<file path="src/rtl/riscv_pkg.sv">
// Shared definitions for the data-memory arbiter.
//   arb_state_e      : arbiter owner encoding (IDLE/CPU/LDR)
//   STARVE_LIMIT_DEF : default number of CPU-won conflict cycles before the
//                      loader is force-granted
//   sat_inc16        : saturating 16-bit increment used by the conflict counter
package riscv_pkg;

    typedef enum logic [1:0] {
        ST_IDLE = 2'd0,
        ST_CPU  = 2'd1,
        ST_LDR  = 2'd2
    } arb_state_e;

    localparam int STARVE_LIMIT_DEF = 4;
    localparam int STARVE_W         = 4;

    function automatic logic [15:0] sat_inc16(input logic [15:0] val);
        return (val == 16'hFFFF) ? val : val + 16'd1;
    endfunction

endpackage

</file>
<file path="src/rtl/dmem_arbiter_if.sv">
// Bus bundle between the CPU data port, the loader/debug port, dmem and the
// arbiter.
//   cpu_*        : CPU request side (req/we/addr/wdata in, rdata/stall out)
//   ld_*         : loader request side (req/we/addr/wdata in,
//                  gnt/rvalid/rdata out)
//   mem_*        : dmem side (we/addr/data out, mem_out in)
//   conflict_cnt : saturating count of cycles with both requesters active
// Modport arb is taken by the arbiter, env by everything around it.
interface dmem_arbiter_if #(
    parameter int AW = 32,
    parameter int DW = 32
);
    logic          cpu_req;
    logic          cpu_we;
    logic [AW-1:0] cpu_addr;
    logic [DW-1:0] cpu_wdata;
    logic [DW-1:0] cpu_rdata;
    logic          cpu_stall;

    logic          ld_req;
    logic          ld_we;
    logic [AW-1:0] ld_addr;
    logic [DW-1:0] ld_wdata;
    logic          ld_gnt;
    logic          ld_rvalid;
    logic [DW-1:0] ld_rdata;

    logic          mem_we;
    logic [AW-1:0] mem_addr;
    logic [DW-1:0] mem_data;
    logic [DW-1:0] mem_out;

    logic [15:0]   conflict_cnt;

    modport arb (
        input  cpu_req, cpu_we, cpu_addr, cpu_wdata,
        output cpu_rdata, cpu_stall,
        input  ld_req, ld_we, ld_addr, ld_wdata,
        output ld_gnt, ld_rvalid, ld_rdata,
        output mem_we, mem_addr, mem_data,
        input  mem_out,
        output conflict_cnt
    );

    modport env (
        output cpu_req, cpu_we, cpu_addr, cpu_wdata,
        input  cpu_rdata, cpu_stall,
        output ld_req, ld_we, ld_addr, ld_wdata,
        input  ld_gnt, ld_rvalid, ld_rdata,
        input  mem_we, mem_addr, mem_data,
        output mem_out,
        input  conflict_cnt
    );
endinterface

</file>
<file path="src/rtl/dmem_arbiter.sv">
// Data-memory arbiter between the pipelined CPU data port and a
// loader/debug port, in front of a dmem with synchronous write and
// combinational read.
//   clk : single clock, all state on the rising edge
//   rst : asynchronous active-low reset
//   bus : dmem_arbiter_if.arb (CPU, loader, dmem and conflict counter)
// The CPU normally wins; after STARVE_LIMIT consecutive CPU-won conflict
// cycles the loader is granted for one cycle. Grants are decided
// combinationally every cycle, so ownership switches without a bubble and a
// CPU alone sees dmem directly.
module dmem_arbiter
    import riscv_pkg::*;
#(
    parameter int STARVE_LIMIT = STARVE_LIMIT_DEF,
    parameter int AW           = 32,
    parameter int DW           = 32
) (
    input  logic           clk,
    input  logic           rst,
    dmem_arbiter_if.arb    bus
);

    arb_state_e            state_reg, state_next;
    logic [STARVE_W-1:0]   starve_reg, starve_next;
    logic [15:0]           conflict_reg, conflict_next;
    logic [DW-1:0]         ld_rdata_reg, ld_rdata_next;
    logic                  ld_rd_reg, ld_rd_next;

    logic                  force_ld;
    logic                  mem_we_raw;
    logic [AW-1:0]         mem_addr_raw;
    logic [DW-1:0]         mem_data_raw;

    // State register: owner of the previous cycle plus loader read tracking.
    always_ff @(posedge clk or negedge rst) begin
        if (!rst) begin
            state_reg    <= ST_IDLE;
            starve_reg   <= '0;
            conflict_reg <= '0;
            ld_rdata_reg <= '0;
            ld_rd_reg    <= 1'b0;
        end else begin
            state_reg    <= state_next;
            starve_reg   <= starve_next;
            conflict_reg <= conflict_next;
            ld_rdata_reg <= ld_rdata_next;
            ld_rd_reg    <= ld_rd_next;
        end
    end

    // Next owner and datapath. The flop inputs never look at rst; reset only
    // gates the outputs below so the bus is quiet while rst is low.
    always_comb begin
        force_ld      = (starve_reg == STARVE_W'(STARVE_LIMIT)) && bus.ld_req;
        state_next    = ST_IDLE;
        mem_we_raw    = 1'b0;
        mem_addr_raw  = '0;
        mem_data_raw  = '0;
        starve_next   = starve_reg;
        conflict_next = conflict_reg;
        ld_rd_next    = 1'b0;
        ld_rdata_next = ld_rdata_reg;

        if (force_ld) begin
            state_next = ST_LDR;
        end else if (bus.cpu_req) begin
            state_next = ST_CPU;
        end else if (bus.ld_req) begin
            state_next = ST_LDR;
        end

        case (state_next)
            ST_CPU: begin
                mem_we_raw   = bus.cpu_we;
                mem_addr_raw = bus.cpu_addr;
                mem_data_raw = bus.cpu_wdata;
            end
            ST_LDR: begin
                mem_we_raw   = bus.ld_we;
                mem_addr_raw = bus.ld_addr;
                mem_data_raw = bus.ld_wdata;
            end
            default: ;
        endcase

        // Starvation counter only runs while the loader is actually waiting.
        if (state_next == ST_LDR || !bus.ld_req) begin
            starve_next = '0;
        end else if (state_next == ST_CPU) begin
            starve_next = starve_reg + 1'b1;
        end

        if (bus.cpu_req && bus.ld_req) begin
            conflict_next = sat_inc16(conflict_reg);
        end

        // Granted loader read: dmem read is combinational, so capture now.
        if (state_next == ST_LDR && !bus.ld_we) begin
            ld_rd_next    = 1'b1;
            ld_rdata_next = bus.mem_out;
        end
    end

    assign bus.mem_we       = rst & mem_we_raw;
    assign bus.mem_addr     = rst ? mem_addr_raw : '0;
    assign bus.mem_data     = rst ? mem_data_raw : '0;
    assign bus.ld_gnt       = rst & (state_next == ST_LDR);
    assign bus.cpu_stall    = rst & bus.cpu_req & (state_next != ST_CPU);
    assign bus.cpu_rdata    = bus.mem_out;

    // Read data is valid the cycle after the loader owned dmem for a read.
    assign bus.ld_rvalid    = (state_reg == ST_LDR) & ld_rd_reg;
    assign bus.ld_rdata     = ld_rdata_reg;
    assign bus.conflict_cnt = conflict_reg;

endmodule

</file>
<file path="src/flat_wrapper.sv">
// flat-port wrapper written by rule: the top's interface ports become plain ports
module dmem_arbiter_flat import riscv_pkg::*;
#(
    parameter int STARVE_LIMIT = STARVE_LIMIT_DEF,
    parameter int AW           = 32,
    parameter int DW           = 32
)
  (clk, rst, bus_cpu_req, bus_cpu_we, bus_cpu_addr, bus_cpu_wdata, bus_cpu_rdata, bus_cpu_stall, bus_ld_req, bus_ld_we, bus_ld_addr, bus_ld_wdata, bus_ld_gnt, bus_ld_rvalid, bus_ld_rdata, bus_mem_we, bus_mem_addr, bus_mem_data, bus_mem_out, bus_conflict_cnt);
  dmem_arbiter_if #(.AW(AW), .DW(DW)) bus_i ();
  input  logic clk;
  input  logic rst;
  input wire logic [$bits(bus_i.cpu_req)-1:0] bus_cpu_req;
  input wire logic [$bits(bus_i.cpu_we)-1:0] bus_cpu_we;
  input wire logic [$bits(bus_i.cpu_addr)-1:0] bus_cpu_addr;
  input wire logic [$bits(bus_i.cpu_wdata)-1:0] bus_cpu_wdata;
  output wire logic [$bits(bus_i.cpu_rdata)-1:0] bus_cpu_rdata;
  output wire logic [$bits(bus_i.cpu_stall)-1:0] bus_cpu_stall;
  input wire logic [$bits(bus_i.ld_req)-1:0] bus_ld_req;
  input wire logic [$bits(bus_i.ld_we)-1:0] bus_ld_we;
  input wire logic [$bits(bus_i.ld_addr)-1:0] bus_ld_addr;
  input wire logic [$bits(bus_i.ld_wdata)-1:0] bus_ld_wdata;
  output wire logic [$bits(bus_i.ld_gnt)-1:0] bus_ld_gnt;
  output wire logic [$bits(bus_i.ld_rvalid)-1:0] bus_ld_rvalid;
  output wire logic [$bits(bus_i.ld_rdata)-1:0] bus_ld_rdata;
  output wire logic [$bits(bus_i.mem_we)-1:0] bus_mem_we;
  output wire logic [$bits(bus_i.mem_addr)-1:0] bus_mem_addr;
  output wire logic [$bits(bus_i.mem_data)-1:0] bus_mem_data;
  input wire logic [$bits(bus_i.mem_out)-1:0] bus_mem_out;
  output wire logic [$bits(bus_i.conflict_cnt)-1:0] bus_conflict_cnt;
  assign bus_i.cpu_req = bus_cpu_req;
  assign bus_i.cpu_we = bus_cpu_we;
  assign bus_i.cpu_addr = bus_cpu_addr;
  assign bus_i.cpu_wdata = bus_cpu_wdata;
  assign bus_cpu_rdata = bus_i.cpu_rdata;
  assign bus_cpu_stall = bus_i.cpu_stall;
  assign bus_i.ld_req = bus_ld_req;
  assign bus_i.ld_we = bus_ld_we;
  assign bus_i.ld_addr = bus_ld_addr;
  assign bus_i.ld_wdata = bus_ld_wdata;
  assign bus_ld_gnt = bus_i.ld_gnt;
  assign bus_ld_rvalid = bus_i.ld_rvalid;
  assign bus_ld_rdata = bus_i.ld_rdata;
  assign bus_mem_we = bus_i.mem_we;
  assign bus_mem_addr = bus_i.mem_addr;
  assign bus_mem_data = bus_i.mem_data;
  assign bus_i.mem_out = bus_mem_out;
  assign bus_conflict_cnt = bus_i.conflict_cnt;
  dmem_arbiter #(.STARVE_LIMIT(STARVE_LIMIT), .AW(AW), .DW(DW)) u_core (.clk(clk), .rst(rst), .bus(bus_i));
endmodule
</file>
<file path="config.mk">
export PLATFORM = asap7
export DESIGN_NAME = dmem_arbiter_flat
export DESIGN_NICKNAME = d
export VERILOG_FILES = /design/src/rtl/riscv_pkg.sv /design/src/rtl/dmem_arbiter_if.sv /design/src/rtl/dmem_arbiter.sv /design/src/flat_wrapper.sv
export SDC_FILE = /design/constraint.sdc
export NUM_CORES = 1
export LEC_CHECK = 0
export BUFFER_PORTS_ARGS = -buffer_cell BUFx2_ASAP7_75t_R
export CAP_MARGIN = 40
export CORE_UTILIZATION = 45
export CORNER = WC
export CTS_BUF_LIST = BUFx4_ASAP7_75t_R BUFx8_ASAP7_75t_R
export DETAILED_ROUTE_END_ITERATION = 7
export PLACE_DENSITY = 0.86
export SYNTH_ARGS = -nofsm -noshare
export SYNTH_HDL_FRONTEND = slang
export SYNTH_SLANG_ARGS = --single-unit
</file>
<file path="constraint.sdc">
# times in ps, capacitances in fF
create_clock -name clk -period 900 [get_ports clk]
set_input_delay 90 -clock clk [delete_from_list [all_inputs] [get_ports clk]]
set_output_delay 90 -clock clk [all_outputs]
set_load 5 [all_outputs]
</file>
-- Word-level counts from Yosys, hierarchy flattened
Index checks and enable logic that the tools add are counted.
- flip-flop bits (word level): 55
- bits of input ports: 166
- output and inout bits: 148
- reduce and logical (&&, ||, !) cells: 8
- bitwise operators: 6
- equality and inequality tests: 6
- add/sub/neg operators: 2
- muxes and demuxes: 11
- operators with widths (operator ; number):
    one-hot mux 32 bit (2 select lines) ; 2
    2-to-1 mux 32 bit ; 2
    adder 16 x 1 -> 16 bit, second input constant ; 1
    equality test 16 bit, second input constant ; 1
    2-to-1 mux 4 bit ; 2
    2-to-1 mux 2 bit ; 3
    bitwise AND 1 bit ; 5
    adder 4 x 1 -> 4 bit, second input constant ; 1
    equality test 2 bit, second input constant ; 2
    equality test 4 x 3 -> 1 bit, second input constant ; 1
    logical AND 1 bit ; 3
    equality test 2 x 1 -> 1 bit, second input constant ; 1
    zero test 1 bit ; 2
    != test 2 x 1 -> 1 bit, second input constant ; 1
    one-hot mux 1 bit (2 select lines) ; 1
    AND reduction 2 bit ; 1
    nonzero test 2 bit ; 1
    logical OR 1 bit ; 1
    2-to-1 mux 1 bit ; 1
    inverter 1 bit ; 1

-- Longest topological paths before layout
- depth in word-level cells: 6
- gate-level depth with buffers: 7

-- Worst setup path before layout
No wires, ideal clock.
- path kind: reg2out
- start point: register u_core.starve_reg[0]
- end point: output port bus_mem_addr[0]
- arrival: 392.1 ps
- stages on the path, launching flop included: 8
- data required time: 810.0 ps
- setup slack: 417.9 ps
- cells stage by stage: DFFASRHQNx1 AND2x2 AO31x2 AND3x1 BUFx6f BUFx3 AO32x1 BUFx2
- longest elaborated chain between the ends: 6
- elaborated cells between the ends (all ways): 7
- those cells by class: eq/ne (3); mux (3); reduce/logical (1)
- RTL lines (element ; RTL line ; source):
    from (decl) ; dmem_arbiter.sv:24 ; logic [STARVE_W-1:0] starve_reg, starve_next;
    from (signal assigned) ; dmem_arbiter.sv:44 ; starve_reg <= starve_next;
    equality test 4 x 3 -> 1 bit * ; dmem_arbiter.sv:54 ; force_ld = (starve_reg == STARVE_W'(STARVE_LIMIT)) && bus.ld_req;
    logical AND 1 bit * ; dmem_arbiter.sv:54 ;
    2-to-1 mux 2 bit * ; dmem_arbiter.sv:64 ; if (force_ld) begin
    equality test 2 bit or equality test 2 x 1 -> 1 bit (tied branches) ; dmem_arbiter.sv:72 ; case (state_next)
    one-hot mux 32 bit (2 select lines) * ; dmem_arbiter.sv:72 ;
    2-to-1 mux 32 bit * ; dmem_arbiter.sv:105 ; assign bus.mem_addr = rst ? mem_addr_raw : '0;
    to (decl) ; flat_wrapper.sv:26 ; output wire logic [$bits(bus_i.mem_addr)-1:0] bus_mem_addr;
Every way passes the cells marked *; elsewhere a longest branch is shown, timed or not.

-- Worst setup path after layout
- start point: register u_core.starve_reg[0]
- end point: output port bus_mem_data[22]
- longest elaborated chain between the ends: 6
- elaborated cells between the ends (all ways): 7
- those cells by class: eq/ne (3); mux (3); reduce/logical (1)
- RTL lines (element ; RTL line ; source):
    equality test 4 x 3 -> 1 bit * ; dmem_arbiter.sv:54 ;
    logical AND 1 bit * ; dmem_arbiter.sv:54 ;
    2-to-1 mux 2 bit * ; dmem_arbiter.sv:64 ;
    equality test 2 bit or equality test 2 x 1 -> 1 bit (tied branches) ; dmem_arbiter.sv:72 ;
    one-hot mux 32 bit (2 select lines) * ; dmem_arbiter.sv:72 ;
    2-to-1 mux 32 bit * ; dmem_arbiter.sv:106 ; assign bus.mem_data = rst ? mem_data_raw : '0;
    to (decl) ; flat_wrapper.sv:27 ; output wire logic [$bits(bus_i.mem_data)-1:0] bus_mem_data;
Marked as above.

==> qor.log <==
[status] result of the run complete, no violations
[yosys] post-synthesis sequential area ratio 38.8%
[route] number of DRC markers in iteration 0 148
[sta] number of hold-slack violations in the final timing report 0
[pwr] combinational share of power 50.9%
[pwr] power dissipated by switching net loads 88.3 uW
[setup_path] Reg-to-Reg End u_core.starve_reg[2]$_DFF_PN0_
[clocking] Setup Fix Bufs, Post-CTS 0
[global_routing] vias in the first global route 4931
[pwr] Design Power 202 uW
[final_layout] area growth from synthesis to layout 36.2%
[placement] HPWL after detailed placement 1360 um
[global_routing] wire length of the first global-routing pass 2440 um
[yosys] most used standard cell by instance count after synthesis BUFx2
[route] number of remaining DRC errors 0
[setup_path] worst path required time 810 ps
[route] vias per std cell 6.87
[sta] Slew HR 25.2%
[floorplanning] I/O pin cnt 314
[clocking] worst skew pair latency 86 ps
[yosys] commonest register cell after synthesis DFFASRHQNx1
[pwr] total power per unit cell area 2760 mW/mm^2
[placement] total instance count after detailed placement 761
[yosys] Post-Synthesis Cell Area 53.7 um^2
[route] remaining number of nets flagged by the antenna check after routing 0
[placement] count of buffers from port buffering 313
[yosys] synthesis warning total 1
[yosys] synthesized flop and latch total 55
[sta] Max Slew Vio Count 0
[yosys] post-synthesis average cell area 0.122 um^2
[hold_path] class of the tightest hold or removal check input port to asynchronous set/reset pin
[floorplanning] Core ar. 117 um^2
[floorplanning] die boundary width 12.9 um
[sta] number of endpoints failing setup at the final stage 0
[setup_path] worst flop-to-flop path startpoint u_core.starve_reg[1]$_DFF_PN0_
[sta] worst clock skew 6.66 ps
[yosys] count of different cell masters after synthesis 27
[yosys] Synth Instances 439
[sta] setup repair after global routing missed its margin false
[setup_path] Critical Path AT 671 ps
[global_routing] grt total ovfl 0
[yosys] share of Yosys cell area claimed by the top area cell type 38.8%
[clocking] number of buffers between clock root and the deepest sink 2
[final_layout] Total Nets Final 856
[pwr] Net Sw Frac 43.7%
[final_layout] Finished Layout Cells 771
[pwr] worst IR drop on VDD 1.48 mV
[clocking] number of hold buffers added after cts 0
[clocking] number of buffers created by CTS 5
[setup_path] CP Capture Type output port
[route] Vias 5296
[placement] gp weighted congestion 0.618
[placement] post-place setup slack 217 ps
[final_layout] Largest register FFs 32
[clocking] cell chosen for the clock root BUFx4
[yosys] largest cells by area after synthesis DFFASRHQNx1, BUFx2, AO32x1
[floorplanning] height of the chip 12.9 um
[floorplanning] starting utilization of the core area 45.8%
[global_routing] pin count of the biggest net entering global routing 75
[yosys] most instantiated cells after synthesis BUFx2, AO32x1, DFFASRHQNx1
[final_layout] share of cells above drive strength 1 51.5%
[setup_path] critical path launch point u_core.starve_reg[0]$_DFF_PN0_
[setup_path] crit path to bus_mem_data[22]
[sta] slew at the pin closest to its max-slew limit 239 ps
[final_layout] Diodes inserted 0
[setup_path] Worst Path Class, Setup flip-flop to output port
[sta] Final min period 761 ps
[sta] Sum Neg Setup Slack 0 ps
[route] wirelength, routed 1670 um
[setup_path] CP startpoint kind flip-flop
[sta] portion of the clock cycle consumed by the worst path in the final layout 84.6%
[pwr] Seq pwr share 35.6%
[clocking] depth of the CTS H-tree 2
[job] number of maximum-capacitance constraint violations 0
[pwr] clock share of power 13.4%
[setup_path] Worst Reg-to-Reg Cells 7
[yosys] cell type with the highest aggregate area in the netlist DFFASRHQNx1
[clocking] register clock-pin slew on the reported worst setup and hold paths 46 ps
[route] post-detailed-route wirelength per cell 2.16 um
[global_routing] Tot GR Track Use 11.3%
[pwr] internal power component 113 uW
[sta] least setup slack across all paths after layout 139 ps
[floorplanning] floorplan die area 167 um^2
[sta] maximum frequency from static timing analysis 1310 MHz
[yosys] Post-synth ARST share 100%
[clocking] number of resized instances in the post-cts repair step 0
[floorplanning] std cell rows 40
[clocking] clock sink count 55
[clocking] CTS tree built
[sta] worst hold-check slack 12.7 ps
[route] router iterations before antenna repair 5
[setup_path] reg-to-reg slack, setup 358 ps
[pwr] Leak 755 nW
[setup_path] critical path fanouts, max 35
kinds of logic (layout without fill, tap and decap cells):
family	after synthesis	count (layout)	synth area share, %
and+or+nand+nor	76	76	13.0
DFF	55	55	38.8
other	1	55	0.0814
buffers and inverters	184	382	22.6
xor gates and xnor gates	8	8	2.47
AOI/OAI and AO/OA	115	115	23.1
worst min path at each step:
stage | endpoint | depth (start not counted) | startpoint | slack, ps
final | u_core.bus.conflict_cnt[3]$_DFFE_PN0P_ | 1 | rst | 13
after global routing | u_core.bus.conflict_cnt[3]$_DFFE_PN0P_ | 1 | rst | 12
after CTS | u_core.bus.conflict_cnt[3]$_DFFE_PN0P_ | 1 | rst | 17
after detailed placement | u_core.bus.conflict_cnt[15]$_DFFE_PN0P_ | 1 | u_core.bus.conflict_cnt[15]$_DFFE_PN0P_ | 93
after global placement | u_core.bus.conflict_cnt[15]$_DFFE_PN0P_ | 1 | u_core.bus.conflict_cnt[15]$_DFFE_PN0P_ | 88
after floorplan | u_core.bus.conflict_cnt[0]$_DFFE_PN0P_ | 0 | rst | 62
metrics by stage:
step           util [%]  instance area (um^2)
2_1_floorplan         -                  56.1
3_3_place_gp       61.4                  71.9
3_5_place_dp       61.4                  71.9
4_1_cts            62.0                  72.7
5_1_grt            62.4                  73.2
6_report           62.4                  73.2
per-layer routing:
layer / vias up / global-route usage (%) / wire length [um]
M7: - / 0 / 0
M6: 0 / 0 / 0
M1: 1886 / - / -
M2: 2628 / 22.6 / 482
M3: 623 / 20.6 / 706
M5: 2 / 4.20 / 122
M4: 157 / 9.04 / 354
worst max-delay path, cell delays in order, from the launching register on:
cell         delay, ps
DFFASRHQNx1        113
AND2x2              49
AO31x2              34
BUFx2               95
INVx2               69
BUFx12              68
BUFx12f             38
AO32x1              54
BUFx2               45
power groups by stage:
stage,sequential [mW],clock (mW),combinational [mW]
after floorplan,0.0718,0,0.0761
after global placement,0.0728,0,0.101
after detailed placement,0.0734,0,0.102
after CTS,0.0719,0.0276,0.103
after global routing,0.0728,0.0289,0.107
final,0.0719,0.0271,0.103
final cells by class:
cell class,instances,area [um^2]
flip-flops and latches,55,20.8
clock buffers,5,0.510
multi-input cells,199,20.7
clock inverters,3,0.233
fillers,582,44.1
repair buffers,319,23.7
tie cells,55,2.41
well taps,80,2.33
inverters,55,2.42
cell usage in the layout, fill, tap and decap left out, types with 3 or more instances in the layout:
| cell type | instances |
|---|---|
| BUFx2 | 314 |
| AO32x1 | 65 |
| DFFASRHQNx1 | 55 |
| TIEHIx1 | 55 |
| INVx1 | 54 |
| AND3x1 | 36 |
| AO21x1 | 35 |
| AND2x2 | 8 |
| OR3x1 | 8 |
| OAI21x1 | 7 |
| OA21x2 | 7 |
| BUFx4 | 6 |
| NAND2x1 | 5 |
| XNOR2x2 | 5 |
| OR4x1 | 5 |
| NOR2x1 | 3 |
| OR2x2 | 3 |
| XNOR2x1 | 3 |
No activity file was read; power rests on OpenSTA's default activity.
